This design was run with modified .lib files in place of the original ASAP7 PDK's. Gate delays, capacitances and power were changed (see the excerpt below), so these are not the results of the original ASAP7. The PDK's .lef, .gds and wire RC files are unchanged.

==> config.mk <==
export PLATFORM = asap7
export DESIGN_NAME = rtc_access_sequencer
export DESIGN_NICKNAME = d
export VERILOG_FILES = /design/src/rtl/rtc_access_sequencer.sv
export SDC_FILE = /design/constraint.sdc
export NUM_CORES = 1
export LEC_CHECK = 0
export BUFFER_PORTS_ARGS = -buffer_cell BUFx2_ASAP7_75t_R
export CORE_UTILIZATION = 40
export CORNER = TC
export CTS_BUF_LIST = BUFx16f_ASAP7_75t_R
export DETAILED_ROUTE_END_ITERATION = 6
export SETUP_SLACK_MARGIN = 2.0
export SLEW_MARGIN = 10
export SYNTH_ARGS = -nofsm -noshare
export SYNTH_HDL_FRONTEND = slang
export SYNTH_SLANG_ARGS = --single-unit
export TC_NLDM_LIB_FILES = /design/modified/asap7sc7p5t_AO_RVT_TT_nldm_211120.lib /design/modified/asap7sc7p5t_INVBUF_RVT_TT_nldm_220122.lib /design/modified/asap7sc7p5t_OA_RVT_TT_nldm_211120.lib /design/modified/asap7sc7p5t_SIMPLE_RVT_TT_nldm_211120.lib /design/modified/asap7sc7p5t_SEQ_RVT_TT_nldm_220123.lib
==> constraint.sdc <==
# times in ps, capacitances in fF
create_clock -name clk -period 562 [get_ports clk]
set_clock_uncertainty 5 [all_clocks]
set_input_delay 28.1 -clock clk [delete_from_list [all_inputs] [get_ports clk]]
set_output_delay 28.1 -clock clk [all_outputs]
set_load 1 [all_outputs]
==> src/rtl/rtc_access_sequencer.sv <==
// Command sequencer in front of the RTC bus-timing FSM: burst-reads the time registers on tick,
// performs single-register writes on request, and publishes a coherent time snapshot.
module rtc_access_sequencer #(
    parameter logic [7:0] ADDR_BASE = 8'h21,
    parameter int         NUM_REGS  = 6,
    parameter int         TIMEOUT   = 100
) (
    input  logic       clk,
    input  logic       reset,
    input  logic       tick,
    input  logic       wr_req,
    input  logic [7:0] wr_addr,
    input  logic [7:0] wr_data,
    input  logic       AD,
    input  logic       CS,
    input  logic       RD,
    input  logic       WR,
    input  logic       FRW,
    input  logic [7:0] bus_in,
    output logic       Acceso,
    output logic       read,
    output logic [7:0] bus_out,
    output logic       bus_oe,
    output logic [7:0] seg,
    output logic [7:0] min,
    output logic [7:0] hora,
    output logic [7:0] dia,
    output logic [7:0] mes,
    output logic [7:0] anio,
    output logic       data_valid,
    output logic       busy,
    output logic       err
);

    localparam int         NUM_OUT     = 6;
    localparam logic [2:0] LAST_INDEX  = 3'(NUM_REGS - 1);
    localparam logic [6:0] TIMEOUT_CNT = 7'(TIMEOUT);

    typedef enum logic [1:0] {IDLE, ISSUE, WAIT, NEXT} state_t;

    state_t      state_reg, state_next;
    logic        wr_pend_reg, tick_pend_reg;
    logic [7:0]  wr_addr_reg, wr_data_reg;
    logic [7:0]  addr_reg, addr_next;
    logic [7:0]  data_reg, data_next;
    logic        op_read_reg, op_read_next;
    logic [2:0]  index_reg, index_next;
    logic [6:0]  wait_cnt_reg;
    logic        frw_prev_reg;
    logic        err_reg;
    logic        data_valid_reg;

    logic        take_wr, take_tick, restart_cnt, set_err, clr_err, publish;
    logic        timed_out, frw_rise, read_capture;

    assign timed_out    = (wait_cnt_reg >= TIMEOUT_CNT);
    assign frw_rise     = FRW && !frw_prev_reg;
    // RD can float; only a solid 0 counts as an active read strobe.
    assign read_capture = (state_reg == WAIT) && !CS && (RD == 1'b0) && AD;

    always_comb begin
        state_next   = state_reg;
        addr_next    = addr_reg;
        data_next    = data_reg;
        op_read_next = op_read_reg;
        index_next   = index_reg;
        take_wr      = 1'b0;
        take_tick    = 1'b0;
        restart_cnt  = 1'b0;
        set_err      = 1'b0;
        clr_err      = 1'b0;
        publish      = 1'b0;
        case (state_reg)
            IDLE: begin
                if (wr_pend_reg) begin
                    take_wr      = 1'b1;
                    addr_next    = wr_addr_reg;
                    data_next    = wr_data_reg;
                    op_read_next = 1'b0;
                    restart_cnt  = 1'b1;
                    state_next   = ISSUE;
                end else if (tick_pend_reg) begin
                    take_tick    = 1'b1;
                    index_next   = 3'd0;
                    addr_next    = ADDR_BASE;
                    op_read_next = 1'b1;
                    restart_cnt  = 1'b1;
                    state_next   = ISSUE;
                end
            end
            ISSUE: begin
                // Leaving ISSUE drops Acceso so transfer cannot re-trigger when it returns idle.
                if (!CS) begin
                    state_next = WAIT;
                end else if (timed_out) begin
                    set_err    = 1'b1;
                    state_next = IDLE;
                end
            end
            WAIT: begin
                if (frw_rise) begin
                    state_next = NEXT;
                end else if (timed_out) begin
                    set_err    = 1'b1;
                    state_next = IDLE;
                end
            end
            NEXT: begin
                clr_err    = 1'b1;
                state_next = IDLE;
                if (op_read_reg) begin
                    if (index_reg < LAST_INDEX) begin
                        index_next  = index_reg + 3'd1;
                        addr_next   = addr_reg + 8'd1;
                        restart_cnt = 1'b1;
                        state_next  = ISSUE;
                    end else begin
                        publish = 1'b1;
                    end
                end
            end
            default: state_next = IDLE;
        endcase
    end

    always_ff @(posedge clk or negedge reset) begin
        if (!reset) begin
            state_reg      <= IDLE;
            wr_pend_reg    <= 1'b0;
            tick_pend_reg  <= 1'b0;
            wr_addr_reg    <= '0;
            wr_data_reg    <= '0;
            addr_reg       <= '0;
            data_reg       <= '0;
            op_read_reg    <= 1'b0;
            index_reg      <= '0;
            wait_cnt_reg   <= '0;
            frw_prev_reg   <= 1'b0;
            err_reg        <= 1'b0;
            data_valid_reg <= 1'b0;
        end else begin
            state_reg      <= state_next;
            addr_reg       <= addr_next;
            data_reg       <= data_next;
            op_read_reg    <= op_read_next;
            index_reg      <= index_next;
            frw_prev_reg   <= FRW;
            data_valid_reg <= publish;

            // A fresh request in the consuming cycle stays pending for the next round.
            if (wr_req) begin
                wr_pend_reg <= 1'b1;
                wr_addr_reg <= wr_addr;
                wr_data_reg <= wr_data;
            end else if (take_wr) begin
                wr_pend_reg <= 1'b0;
            end

            if (tick) begin
                tick_pend_reg <= 1'b1;
            end else if (take_tick) begin
                tick_pend_reg <= 1'b0;
            end

            if (restart_cnt) begin
                wait_cnt_reg <= '0;
            end else if ((state_reg == ISSUE || state_reg == WAIT) && wait_cnt_reg != 7'h7F) begin
                wait_cnt_reg <= wait_cnt_reg + 7'd1;
            end

            if (set_err) begin
                err_reg <= 1'b1;
            end else if (clr_err) begin
                err_reg <= 1'b0;
            end
        end
    end

    genvar gi;
    generate
        for (gi = 0; gi < NUM_OUT; gi++) begin : g_shadow
            logic [7:0] value_reg;
            always_ff @(posedge clk or negedge reset) begin
                if (!reset) begin
                    value_reg <= '0;
                end else if (read_capture && index_reg == 3'(gi)) begin
                    value_reg <= bus_in;
                end
            end
        end

        for (gi = 0; gi < NUM_OUT; gi++) begin : g_time
            logic [7:0] value_reg;
            always_ff @(posedge clk or negedge reset) begin
                if (!reset) begin
                    value_reg <= '0;
                end else if (publish) begin
                    value_reg <= g_shadow[gi].value_reg;
                end
            end
        end
    endgenerate

    always_comb begin
        bus_oe  = 1'b0;
        bus_out = 8'h00;
        if (state_reg == WAIT && !CS) begin
            if (!AD) begin
                bus_oe  = 1'b1;
                bus_out = addr_reg;
            end else if (!op_read_reg && !WR) begin
                bus_oe  = 1'b1;
                bus_out = data_reg;
            end
        end
    end

    assign Acceso     = (state_reg == ISSUE);
    assign read       = (state_reg == ISSUE) && op_read_reg;
    assign busy       = (state_reg != IDLE);
    assign err        = err_reg;
    assign data_valid = data_valid_reg;
    assign seg        = g_time[0].value_reg;
    assign min        = g_time[1].value_reg;
    assign hora       = g_time[2].value_reg;
    assign dia        = g_time[3].value_reg;
    assign mes        = g_time[4].value_reg;
    assign anio       = g_time[5].value_reg;

endmodule
==> asap7_excerpts/config.mk <==
# Excerpt of asap7/config.mk
# The design's config.mk overrides what is set with ?=.
export DONT_USE_CELLS          = *x1p*_ASAP7* *xp*_ASAP7*
export DONT_USE_CELLS          += SDF* ICG*
export IO_PLACER_H             ?= M4
export IO_PLACER_V             ?= M5
export MIN_ROUTING_LAYER       ?= M2
export MIN_CLK_ROUTING_LAYER   ?= M4
export MAX_ROUTING_LAYER       ?= M7
==> asap7_excerpts/tech.lef <==
# Excerpt of asap7/lef/asap7_tech_1x_201209.lef
LAYER M1
  TYPE ROUTING ;
  DIRECTION VERTICAL ;
  PITCH 0.036 ;
  WIDTH 0.018 ;
END M1
LAYER M2
  TYPE ROUTING ;
  DIRECTION HORIZONTAL ;
  WIDTH 0.018 ;
  PITCH 0.045 0.036 ;
END M2
LAYER M3
  TYPE ROUTING ;
  DIRECTION VERTICAL ;
  PITCH 0.036 ;
  WIDTH 0.018 ;
END M3
LAYER M4
  TYPE ROUTING ;
  DIRECTION HORIZONTAL ;
  PITCH 0.048 ;
  WIDTH 0.024 ;
END M4
LAYER M5
  TYPE ROUTING ;
  DIRECTION VERTICAL ;
  PITCH 0.048 ;
  WIDTH 0.024 ;
END M5
LAYER M6
  TYPE ROUTING ;
  DIRECTION HORIZONTAL ;
  PITCH 0.064 ;
  WIDTH 0.032 ;
END M6
LAYER M7
  TYPE ROUTING ;
  DIRECTION VERTICAL ;
  PITCH 0.064 ;
  WIDTH 0.032 ;
  TYPE ROUTING ;
  DIRECTION VERTICAL ;
END M7
# Excerpt of asap7/lef/asap7sc7p5t_28_R_1x_220121a.lef
SITE asap7sc7p5t
  CLASS CORE ;
  SIZE 0.054 BY 0.270 ;
END asap7sc7p5t
==> asap7_excerpts/setRC.tcl <==
# Excerpt of asap7/setRC.tcl
# kohm/um and fF/um, for estimates until the routed wires are extracted.
set_layer_rc -layer M2 -resistance 4.62311E-02 -capacitance 1.84542E-01
set_layer_rc -layer M3 -resistance 3.63251E-02 -capacitance 1.53955E-01
set_layer_rc -layer M4 -resistance 2.03083E-02 -capacitance 1.89434E-01
set_layer_rc -layer M5 -resistance 1.93005E-02 -capacitance 1.71593E-01
set_layer_rc -layer M6 -resistance 1.18619E-02 -capacitance 1.76146E-01
set_layer_rc -layer M7 -resistance 1.25311E-02 -capacitance 1.47030E-01
set_wire_rc -signal -resistance 3.23151E-02 -capacitance 1.73323E-01
set_wire_rc -clock -resistance 5.13971E-02 -capacitance 1.44549E-01
==> asap7_excerpts/modified/cells.lib <==
/* modified .lib: these are not the original PDK's values */
/* Excerpt of the modified library that the flow read. It holds, for a selection of cell families,
   the type with the most total area after synthesis of run 1. Some cells of the worst setup path
   after layout of run 1 are included. Some of that path's arcs have their delay table, with only
   the index points near the path's slews and loads. Further tables are examples, with their first
   few index points only. Units and nominal conditions, the same in each file, are given once. Other
   cells, attributes and tables are omitted. */
/* /design/modified/asap7sc7p5t_AO_RVT_TT_nldm_211120.lib (modified) */
library (asap7sc7p5t_AO_RVT_TT_nldm_211120) {
  delay_model : table_lookup;
  capacitive_load_unit (1,ff);
  leakage_power_unit : "1pW";
  time_unit : "1ps";
  voltage_unit : "1V";
  nom_voltage : 0.7;
  lu_table_template (delay_template_7x7_x1) {
    variable_1 : input_net_transition;
    variable_2 : total_output_net_capacitance;
  }
  power_lut_template (power_template_7x7_x1) {
    variable_1 : input_transition_time;
    variable_2 : total_output_net_capacitance;
  }
  cell (AO21x1_ASAP7_75t_R) {
    area : 0.08748;
    leakage_power () {
      value : 55.8132;
    }
    pin (Y) {
      direction : output;
      function : "(A1 * A2) + (B)";
      timing () {
        related_pin : "A2";
        timing_sense : positive_unate;
        timing_type : combinational;
        cell_fall (delay_template_7x7_x1) {
          index_1 ("40, 80, 160, 320");
          index_2 ("0.72, 1.44, 2.88");
          values ( \
            "39.5865, 43.9841, 51.5428", \
            "49.1884, 53.734, 61.3942", \
            "62.447, 67.3243, 75.2149", \
            "80.9463, 86.5094, 95.1223" \
          );
        }
      }
      internal_power () {
        related_pin : "B";
        when : "(!A1 * !A2)";
        rise_power (power_template_7x7_x1) {
          index_1 ("5, 10");
          index_2 ("0.72, 1.44");
          values ( \
            "0.110168, 0.114587", \
            "0.105634, 0.109803" \
          );
        }
      }
    }
    pin (A1) {
      direction : input;
      capacitance : 0.772875;
    }
    pin (A2) {
      direction : input;
      capacitance : 0.792328;
    }
    pin (B) {
      direction : input;
      capacitance : 0.793324;
    }
  }
}
/* /design/modified/asap7sc7p5t_INVBUF_RVT_TT_nldm_220122.lib (modified) */
library (asap7sc7p5t_INVBUF_RVT_TT_nldm_211120) {
  lu_table_template (delay_template_7x7_x1) {
    variable_1 : input_net_transition;
    variable_2 : total_output_net_capacitance;
  }
  cell (BUFx2_ASAP7_75t_R) {
    area : 0.0729;
    leakage_power () {
      value : 95.4982;
    }
    pin (Y) {
      direction : output;
      function : "A";
    }
    pin (A) {
      direction : input;
      capacitance : 0.683877;
    }
  }
  cell (BUFx3_ASAP7_75t_R) {
    area : 0.08748;
    pin (Y) {
      direction : output;
      function : "A";
      timing () {
        related_pin : "A";
        timing_sense : positive_unate;
        timing_type : combinational;
        cell_fall (delay_template_7x7_x1) {
          index_1 ("10, 20, 40, 80");
          index_2 ("11.52, 23.04, 46.08");
          values ( \
            "36.5755, 51.5584, 81.1433", \
            "40.6818, 55.6509, 85.2046", \
            "48.5161, 63.3441, 92.8475", \
            "59.3771, 74.3506, 103.866" \
          );
        }
      }
    }
    pin (A) {
      direction : input;
      capacitance : 0.805875;
    }
  }
  cell (INVx1_ASAP7_75t_R) {
    area : 0.04374;
    leakage_power () {
      value : 34.788;
    }
    pin (Y) {
      direction : output;
      function : "!A";
      timing () {
        related_pin : "A";
        timing_sense : negative_unate;
        timing_type : combinational;
        cell_fall (delay_template_7x7_x1) {
          index_1 ("40, 80, 160, 320");
          index_2 ("0.72, 1.44, 2.88, 5.76");
          values ( \
            "16.9843, 22.8129, 31.4665, 44.8627", \
            "22.2176, 30.3589, 42.4916, 60.3424", \
            "28.8237, 39.9858, 56.7878, 81.5722", \
            "36.6175, 51.8386, 74.9889, 109.22" \
          );
        }
      }
    }
    pin (A) {
      direction : input;
      capacitance : 0.700519;
    }
  }
}
/* /design/modified/asap7sc7p5t_OA_RVT_TT_nldm_211120.lib (modified) */
library (asap7sc7p5t_OA_RVT_TT_nldm_211120) {
  lu_table_template (delay_template_7x7_x1) {
    variable_1 : input_net_transition;
    variable_2 : total_output_net_capacitance;
  }
  power_lut_template (power_template_7x7_x1) {
    variable_1 : input_transition_time;
    variable_2 : total_output_net_capacitance;
  }
  cell (OA21x2_ASAP7_75t_R) {
    area : 0.10206;
    leakage_power () {
      value : 136.923;
    }
    pin (Y) {
      direction : output;
      function : "(A1 * B) + (A2 * B)";
      timing () {
        related_pin : "A1";
        timing_sense : positive_unate;
        timing_type : combinational;
        cell_rise (delay_template_7x7_x1) {
          index_1 ("5, 10");
          index_2 ("1.44, 2.88, 5.76");
          values ( \
            "27.7661, 32.6208, 41.0469", \
            "29.7681, 34.6195, 43.0352" \
          );
        }
      }
      internal_power () {
        related_pin : "B";
        when : "(!A1 * A2)";
        rise_power (power_template_7x7_x1) {
          index_1 ("5, 10, 20");
          index_2 ("1.44, 2.88");
          values ( \
            "0.171632, 0.179926", \
            "0.167973, 0.176017", \
            "0.163838, 0.167562" \
          );
        }
      }
    }
    pin (A1) {
      direction : input;
      capacitance : 0.715542;
    }
    pin (A2) {
      direction : input;
      capacitance : 0.754509;
    }
    pin (B) {
      direction : input;
      capacitance : 0.738724;
    }
  }
}
/* /design/modified/asap7sc7p5t_SIMPLE_RVT_TT_nldm_211120.lib (modified) */
library (asap7sc7p5t_SIMPLE_RVT_TT_nldm_211120) {
  lu_table_template (delay_template_7x7_x1) {
    variable_1 : input_net_transition;
    variable_2 : total_output_net_capacitance;
  }
  cell (AND4x1_ASAP7_75t_R) {
    area : 0.10206;
    leakage_power () {
      value : 49.749;
    }
    pin (Y) {
      direction : output;
      function : "(A * B * C * D)";
      timing () {
        related_pin : "A";
        timing_sense : positive_unate;
        timing_type : combinational;
        cell_rise (delay_template_7x7_x1) {
          index_1 ("5, 10, 20");
          index_2 ("0.72, 1.44");
          values ( \
            "24.3029, 28.1095", \
            "25.3445, 29.1837", \
            "27.7559, 31.5585" \
          );
        }
      }
    }
    pin (A) {
      direction : input;
      capacitance : 0.689759;
    }
    pin (B) {
      direction : input;
      capacitance : 0.640924;
    }
    pin (C) {
      direction : input;
      capacitance : 0.637193;
    }
    pin (D) {
      direction : input;
      capacitance : 0.658624;
    }
  }
  cell (NAND2x1_ASAP7_75t_R) {
    area : 0.08748;
    leakage_power () {
      value : 82.112;
    }
    pin (Y) {
      direction : output;
      function : "(!A) + (!B)";
      timing () {
        related_pin : "A";
        timing_sense : negative_unate;
        timing_type : combinational;
        cell_rise (delay_template_7x7_x1) {
          index_1 ("5, 10");
          index_2 ("0.72, 1.44");
          values ( \
            "8.30168, 10.673", \
            "9.674, 12.1232" \
          );
        }
      }
    }
    pin (A) {
      direction : input;
      capacitance : 1.0991;
    }
    pin (B) {
      direction : input;
      capacitance : 1.09927;
    }
  }
  cell (NOR2x1_ASAP7_75t_R) {
    area : 0.08748;
    leakage_power () {
      value : 50.8789;
    }
    pin (Y) {
      direction : output;
      function : "(!A * !B)";
      timing () {
        related_pin : "A";
        timing_sense : negative_unate;
        timing_type : combinational;
        cell_rise (delay_template_7x7_x1) {
          index_1 ("5, 10");
          index_2 ("0.72, 1.44");
          values ( \
            "12.3449, 16.0767", \
            "14.3448, 18.1061" \
          );
        }
      }
    }
    pin (A) {
      direction : input;
      capacitance : 0.921251;
    }
    pin (B) {
      direction : input;
      capacitance : 0.935806;
    }
  }
  cell (OR4x1_ASAP7_75t_R) {
    area : 0.10206;
    leakage_power () {
      value : 75.5029;
    }
    pin (Y) {
      direction : output;
      function : "(A) + (B) + (C) + (D)";
    }
    pin (A) {
      direction : input;
      capacitance : 0.691563;
    }
    pin (B) {
      direction : input;
      capacitance : 0.640152;
    }
    pin (C) {
      direction : input;
      capacitance : 0.635421;
    }
    pin (D) {
      direction : input;
      capacitance : 0.657989;
    }
  }
  cell (OR5x1_ASAP7_75t_R) {
    area : 0.11664;
    pin (Y) {
      direction : output;
      function : "(A) + (B) + (C) + (D) + (E)";
      timing () {
        related_pin : "B";
        timing_sense : positive_unate;
        timing_type : combinational;
        cell_fall (delay_template_7x7_x1) {
          index_1 ("40, 80");
          index_2 ("0.72, 1.44, 2.88, 5.76");
          values ( \
            "59.8204, 65.4259, 74.4781, 89.3111", \
            "69.4814, 75.3304, 84.7249, 99.8331" \
          );
        }
      }
    }
    pin (A) {
      direction : input;
      capacitance : 0.599327;
    }
    pin (B) {
      direction : input;
      capacitance : 0.544814;
    }
    pin (C) {
      direction : input;
      capacitance : 0.542887;
    }
    pin (D) {
      direction : input;
      capacitance : 0.543618;
    }
    pin (E) {
      direction : input;
      capacitance : 0.586895;
    }
  }
  cell (TIEHIx1_ASAP7_75t_R) {
    area : 0.04374;
    leakage_power () {
      value : 0.701466;
    }
    pin (H) {
      direction : output;
      function : "1";
    }
  }
  cell (XOR2x2_ASAP7_75t_R) {
    area : 0.16038;
    leakage_power () {
      value : 196.222;
    }
    pin (Y) {
      direction : output;
      function : "(A * !B) + (!A * B)";
      timing () {
        related_pin : "A";
        timing_sense : positive_unate;
        timing_type : combinational;
        when : "!B";
        cell_rise (delay_template_7x7_x1) {
          index_1 ("5, 10");
          index_2 ("1.44, 2.88");
          values ( \
            "17.6939, 20.6948", \
            "18.6205, 21.6193" \
          );
        }
      }
    }
    pin (A) {
      direction : input;
      capacitance : 0.985296;
    }
    pin (B) {
      direction : input;
      capacitance : 1.04007;
    }
  }
}
/* /design/modified/asap7sc7p5t_SEQ_RVT_TT_nldm_220123.lib (modified) */
library (asap7sc7p5t_SEQ_RVT_TT_nldm_220123) {
  lu_table_template (delay_template_7x7) {
    variable_1 : input_net_transition;
    variable_2 : total_output_net_capacitance;
  }
  power_lut_template (passive_power_template_7x1) {
    variable_1 : input_transition_time;
  }
  cell (DFFASRHQNx1_ASAP7_75t_R) {
    area : 0.37908;
    leakage_power () {
      value : 158.705;
    }
    pin (QN) {
      direction : output;
      function : "IQN";
      timing () {
        related_pin : "CLK";
        timing_sense : non_unate;
        timing_type : rising_edge;
        cell_rise (delay_template_7x7) {
          index_1 ("10, 20");
          index_2 ("2.88, 5.76, 11.52, 23.04");
          values ( \
            "71.4015, 86.4971, 112.475, 161.698", \
            "75.0005, 90.0908, 116.091, 165.147" \
          );
        }
      }
    }
    pin (CLK) {
      direction : input;
      capacitance : 0.541592;
      internal_power () {
        when : "(!D * !RESETN * !SETN * !QN)";
        rise_power (passive_power_template_7x1) {
          index_1 ("5, 10, 20");
          values ( \
            "0.403191, 0.398803, 0.391434" \
          );
        }
      }
    }
    pin (D) {
      direction : input;
      capacitance : 0.657164;
    }
    pin (RESETN) {
      direction : input;
      capacitance : 0.865554;
    }
    pin (SETN) {
      direction : input;
      capacitance : 1.26296;
    }
    ff (IQN,IQNN) {
      clear : "!SETN";
      clocked_on : "CLK";
      next_state : "!D";
      preset : "!RESETN";
    }
  }
}
# results with the modified .lib
The excerpt's cells in the synthesized netlist of run 1.
Instances and area: DFFASRHQNx1 (number 146, total area 55.346 µm²); OA21x2 (number 72, total area 7.348 µm²); AO21x1 (number 66, total area 5.774 µm²); NAND2x1 (number 63, total area 5.511 µm²); INVx1 (number 123, total area 5.380 µm²); AND4x1 (number 33, total area 3.368 µm²); BUFx2 (number 31, total area 2.260 µm²); OR4x1 (number 20, total area 2.041 µm²); NOR2x1 (number 19, total area 1.662 µm²); BUFx3 (number 7, total area 0.612 µm²); OR5x1 (number 3, total area 0.350 µm²); XOR2x2 (number 2, total area 0.321 µm²); TIEHIx1 (number 1, total area 0.044 µm²); other types (19) (number 99, total area 11.081 µm²); total (number 685, total area 101.098 µm²).

Slew, load and delay along the final worst setup path of run 1. Extracted parasitics: loads include the wires, and delays are computed at the effective capacitance, not at the whole load.

Path type: register to register. Clock arrival at the launching flip-flop: 77.8 ps.

Arcs: DFFASRHQNx1 (pins CLK -> QN, edges rise -> rise, input wire delay 0.0 ps, input transition 15.3 ps, output load 11.00 fF, arc delay 111.6 ps, arrival at the output 189.4 ps); INVx1 (pins A -> Y, edges rise -> fall, input wire delay 1.0 ps, input transition 119.0 ps, output load 2.26 fF, arc delay 43.2 ps, arrival at the output 233.6 ps); OR5x1 (pins B -> Y, edges fall -> fall, input wire delay 0.1 ps, input transition 52.0 ps, output load 1.77 fF, arc delay 70.4 ps, arrival at the output 304.1 ps); BUFx3 (pins A -> Y, edges fall -> fall, input wire delay 0.2 ps, input transition 32.1 ps, output load 14.72 fF, arc delay 48.5 ps, arrival at the output 352.7 ps); OR4x1 (pins D -> Y, edges fall -> fall, input wire delay 1.0 ps, input transition 47.6 ps, output load 7.76 fF, arc delay 89.4 ps, arrival at the output 443.1 ps); AO21x1 (pins A2 -> Y, edges fall -> fall, input wire delay 2.5 ps, input transition 81.9 ps, output load 0.85 fF, arc delay 50.3 ps, arrival at the output 495.9 ps).

Arrival time: 495.9 ps. Required time: 626.4 ps. Slack: 130.4 ps.

# results with the modified .lib
==> metrics.csv, run 1 <==
metric,value,unit
finalSetupTns,0,ps
fraction_of_the_yosys_area_taken_by_sequential_cells,54.7,%
power.density_cell_area,10700,mW/mm^2
row_count,58,
final.min_clock_period,432,ps
synth_async_sr_flop_share,100,%
max_slew_violation_total_from_the_final_report,0,
path_class,reg2reg,
timing.max_cap.violations,0,
synthesis.area_per_instance,0.148,um^2
max_slew_margin,44.2,%
synth_cells,685,
worst_slack,130,ps
crit_arrival,496,ps
ir_worst_vdd,0.00565,V
critPathCaptureType,flop,
cell_taking_the_most_area_after_synthesis,DFFASRHQNx1,
die_width,17.9,um
detailedRoute.firstPassIterationCount,5,
worst_path_dominant_cell_family,simple AND/OR/NAND/NOR gates,
clock_insertion_delay_at_the_later_pin_of_the_skew_report,79,ps
dp_hpwl,1340,um
cts.sinks,146,
die_area,320,um^2
worst_r2r_endpoint,g_shadow[3].value_reg[0],
finalNetCount,988,
fin_crit_share,76.8,%
power.leakage,0.0624,uW
timing.critical_path.buf_inv,2,
largest_register_ffs,48,
global_route.usage.total,7.49,%
drt_wl_total,1940,um
crit_required,626,ps
final_hold_viol_count,0,
synthesis.yosys.warnings,1,
fmaxAchievable,2.32,GHz
cts_buffer_depth,2,
setup-violations-final,0,
grt_first_pass_wirelength,3130,um
cts_max_level,4,
depth_of_the_worst_register_to_register_path,5,
final_util,50.8,%
route.antenna.remaining_nets,0,
holdCritPathClass,in2async,
die_h,17.9,um
fillerInstances,1327,
cts_made_buffers,17,
synthesis.area,101,um^2
n_antenna_cell,0,
timing_worst_slew_pin_value,179,ps
dr_total_vias,6827,
dpl_cell_area,115,um^2
cts_setup_buffers,0,
initial_core_util,40.8,%
coreArea,248,um^2
detail_route.vias_per_cell,6.30,
io-pin-count,95,
ys.flop_type,DFFASRHQNx1,
sequential_cell_area,55.3,um^2
place_worst_setup_slack,139,ps
multi_input_gate_area_in_the_final_layout,36.6,um^2
post_cts_resize_count,0,
final_area,126,um^2
wl_m2,788,um
route.detailed.wl_per_inst,1.79,um
r2r_start,state_reg[0],
gp_congestion,0.548,
wl_m4,185,um
total_power,1350,uW
path_clk_slew,16,ps
ctsRootBufferMaster,BUFx16f,
crit_path_top_delay_cell,DFFASRHQNx1,
top_layer,M5,
syn2layout_area_growth,24.6,%
critical_path.max_stage_delay,112,ps
cts_tree,done,
synth_seq_cells,146,
post_synthesis_cell_type_count,32,
dr_wl_m3,931,um
overflow,0,
route.detailed.drc,0,
drt_first_iter_violations,207,
critical_path.cell_chain,"INVx1, OR5x1, BUFx3, OR4x1, AO21x1",
crit_path_depth,5,
post_route_cells_drive_above_1_share,28.7,%
grt_start_max_net_pins,74,
unrepaired_setup_endpoints_after_global_routing,false,
critical_path.max_fanout,19,
post_synth_main_area_contributors,"DFFASRHQNx1 55%, OA21x2 7.3%, AO21x1 5.7%",
numPortBuffers,94,
critical_path.startpoint,state_reg[0],
timing.reg2reg.setup_slack,130,ps
first_global_vias,6203,
cp-start-kind,flop,
outcome,completed,
post-synth-top-area-fraction,54.7,%
cts_hold_repair.buffers,46,
-- power breakdown --
| part | internal (uW) | switching (uW) |
|---|---|---|
| clock | 272 | 181 |
| sequential | 473 | 70.6 |
| combinational | 157 | 193 |
| total | 902 | 445 |
-- cell type report --
| type | instances | share of cell area (%) |
|---|---|---|
| Inverter | 123 | 4.27 |
| Clock buffer | 17 | 4.33 |
| Tie cell | 146 | 5.07 |
| Sequential cell | 146 | 44.0 |
| Tap cell | 116 | 2.69 |
| Timing Repair Buffer | 150 | 8.93 |
| Multi-Input combinational cell | 371 | 29.1 |
| Clock inverter | 14 | 1.69 |
-- layer usage --
layer	up-vias	GRT usage [%]
M2	3793	18.3
M3	335	14.4
M1	2655	-
M4	44	2.58
M5	0	1.67
M6	0	0
M7	-	0
-- how the worst max path moves through the flow --
stage | end
detailed placement | g_shadow[3].value_reg[0]
CTS | g_shadow[3].value_reg[0]
finish | g_shadow[3].value_reg[0]
global route | g_shadow[3].value_reg[0]
global placement | g_shadow[3].value_reg[0]
floorplan | min[2]
-- synth_stat cells (all sizes together) (4+ instances only) --
library cell  number
DFFASRHQN        146
INV              123
OA21              72
AO21              66
NAND2             63
BUF               44
AND4              33
NOR2              20
OR4               20
AND3              19
AOI21             14
OA211             12
OR3               12
OAI21             10
AND2               7
AO32               4
AOI22              4
-- layout by cell type (no fill, tap or decap), drive strengths merged, types with 12 or more instances in the layout --
cell	Yosys	routed
AND3	19	19
AND4	33	33
AO21	66	66
AOI21	14	14
BUF	44	167
DFFASRHQN	146	146
INV	123	134
NAND2	63	63
NOR2	20	20
OA21	72	72
OA211	12	12
OR3	12	12
OR4	20	20
TIEHI	1	146
-- kinds of logic after synthesis --
| group | synth area share, % |
|---|---|
| other | 0.0433 |
| buffers and inverters | 9.00 |
| and+or+nand+nor | 17.3 |
| DFF | 54.7 |
| AOI/OAI and AO/OA | 18.6 |
| xor gates and xnor gates | 0.317 |
-- stage by stage --
step	instances	hold WS (ps)
global placement	1006	39.0
detailed placement	1006	38.7
global route	1083	2.87
finish	1083	2.06
floorplan	830	0.456
CTS	1083	0.417
-- tightest hold or removal path, delay by kind of cell --
kind	cells	cell delay, ps
buffers and inverters	3	80
Power figures use the tool's default switching activity.
==> inputs of run 2 (changes only) <==
ABC_AREA = 1   (was not set)
clock period = 400 ps   (was 562 ps; I/O delays follow)
# results with the modified .lib
==> metrics.csv, run 2 <==
metric,value,unit
outcome,completed,
r2r_start,state_reg[1],
critPathCaptureType,flop,
crit_required,452,ps
m3_usage,15.7,%
timing_worst_slew_pin_value,230,ps
synth_seq_cells,146,
overflow,0,
initial_core_util,40.8,%
die_h,18.5,um
numPortBuffers,94,
post_cts_resize_count,0,
detail_route.vias_per_cell,5.96,
critical_path.max_fanout,17,
cts_setup_buffers,0,
fraction_of_the_yosys_area_taken_by_sequential_cells,50.8,%
worst_path_dominant_cell_family,simple AND/OR/NAND/NOR gates,
max_slew_violation_total_from_the_final_report,0,
cell_taking_the_most_area_after_synthesis,DFFASRHQNx1,
cts_buffer_depth,2,
finalNetCount,1100,
io-pin-count,95,
finalSetupTns,0,ps
crit_arrival,427,ps
multi_input_gate_area_in_the_final_layout,43.9,um^2
post_synthesis_cell_type_count,25,
die_area,342,um^2
post_route_cells_drive_above_1_share,22.6,%
syn2layout_area_growth,24.2,%
critical_path.cell_chain,"NOR2x2, AND2x2, NAND2x1, NAND2x2, INVx5, AND2x2, NAND2x1, NAND2x1",
drt_first_iter_violations,168,
worst_r2r_endpoint,wait_cnt_reg[4],
ys.flop_type,DFFASRHQNx1,
final_hold_viol_count,0,
cts_tree,done,
ir_worst_vdd,0.00614,V
ctsRootBufferMaster,BUFx16f,
cts_max_level,4,
grt-busiest-layer,M2,
synthesis.area,109,um^2
route.detailed.drc,0,
synth_commonest_cells,"146 x DFFASRHQNx1, 146 x NAND2x1, 141 x INVx1",
route.antenna.remaining_nets,0,
cts_hold_repair.buffers,58,
final_util,50.7,%
max_slew_margin,28.2,%
fillerInstances,1475,
path_clk_slew,17,ps
power.density_cell_area,12900,mW/mm^2
route.detailed.wl_per_inst,1.72,um
depth_of_the_worst_register_to_register_path,8,
coreArea,267,um^2
synth_async_sr_flop_share,100,%
mostFrequentLayoutCell,BUFx2,
final.min_clock_period,375,ps
most-common-layout-cells,"151 x BUFx2, 146 x NAND2x1, 146 x DFFASRHQNx1, 146 x TIEHIx1, 142 x INVx1",
use_m2,17.8,%
holdCritPathClass,in2async,
clock_insertion_delay_at_the_later_pin_of_the_skew_report,80,ps
n_antenna_cell,0,
dr_total_vias,7154,
unrepaired_setup_endpoints_after_global_routing,false,
grt_use_m4,2.24,%
die_width,18.5,um
synthesis.area_per_instance,0.141,um^2
timing.reg2reg.setup_slack,25,ps
power.leakage,0.0654,uW
fin_crit_share,93.8,%
fmaxAchievable,2.67,GHz
first_global_vias,6721,
post-synth-top-area-fraction,50.8,%
critical_path.max_stage_delay,93,ps
largest_register_ffs,48,
crit_path_top_delay_cell,DFFASRHQNx1,
synthesis.yosys.warnings,1,
crit_path_depth,8,
post_synth_main_area_contributors,"DFFASRHQNx1 51%, NAND2x1 12%, INVx1 5.7%",
cts_made_buffers,17,
timing.critical_path.buf_inv,1,
detailedRoute.firstPassIterationCount,4,
gp_congestion,0.527,
row_count,60,
crit_top_cell,NAND2x1,
sequential_cell_area,55.3,um^2
global_route.usage.total,7.61,%
timing.max_cap.violations,0,
synth_cells,771,
setup-violations-final,0,
path_class,reg2reg,
grt_first_pass_wirelength,3370,um
grt_start_max_net_pins,50,
drt_wl_total,2060,um
cts.sinks,146,
dp_hpwl,1430,um
cp-start-kind,flop,
[run 2: layout make-up]
type | instances | share of cell area [%]
multi-input cells | 448 | 32.5
inverters | 143 | 4.68
repair buffers | 165 | 9.24
clock inverters | 15 | 1.32
flip-flops and latches | 146 | 40.9
clock buffers | 17 | 4.03
well taps | 120 | 2.59
tie cells | 146 | 4.72
[run 2: tightest hold or removal path: stages]
cell	delay, ps
BUFx2	16
BUFx2	20
BUFx5	28
BUFx6f	42
[run 2: per-stage QoR]
step | total power (uW) | instances | hold WS [ps] | worst slack [ps] | instance area (um^2)
finish | 1740 | 1200 | 4.86 | 24.9 | 135
global route | 1790 | 1200 | 3.92 | 10.6 | 135
CTS | 1750 | 1200 | 2.24 | 22.9 | 135
detailed placement | 1120 | 1110 | 28.5 | 27.2 | 124
global placement | 1120 | 1110 | 28.2 | 34.8 | 124
floorplan | 1060 | 916 | -7.64 | 66.3 | 115
[run 2: kinds of logic after synthesis]
family          after synthesis  synth area share, %
compound gates              122                 11.2
simple gates                319                 28.1
xor+xnor                      7                 1.03
other cells                   1               0.0402
flops                       146                 50.8
buf+inv                     176                 8.81
[run 2: where the power goes]
group          leakage, uW  switching, uW  internal [uW]  total, uW
clock network      0.00719            245            377        622
logic               0.0461            316            198        514
registers           0.0121           51.3            555        606
total               0.0654            612           1130       1740
[run 2: worst max path at each step]
stage	startpoint	to	slack, ps
after floorplan	state_reg[1]	g_shadow[0].value_reg[0]	66
after global placement	state_reg[1]	wait_cnt_reg[4]	35
after detailed placement	state_reg[1]	wait_cnt_reg[1]	27
after CTS	state_reg[1]	wait_cnt_reg[4]	23
after global routing	state_reg[1]	wait_cnt_reg[2]	11
final	state_reg[1]	wait_cnt_reg[4]	25
[run 2: per-layer routing]
| layer | wire length, um | part of all wire, % |
|---|---|---|
| M5 | 39 | 1.9 |
| M3 | 1040 | 50 |
| M7 | 0 | 0 |
| M2 | 825 | 40 |
| M6 | 0 | 0 |
| M4 | 158 | 7.7 |
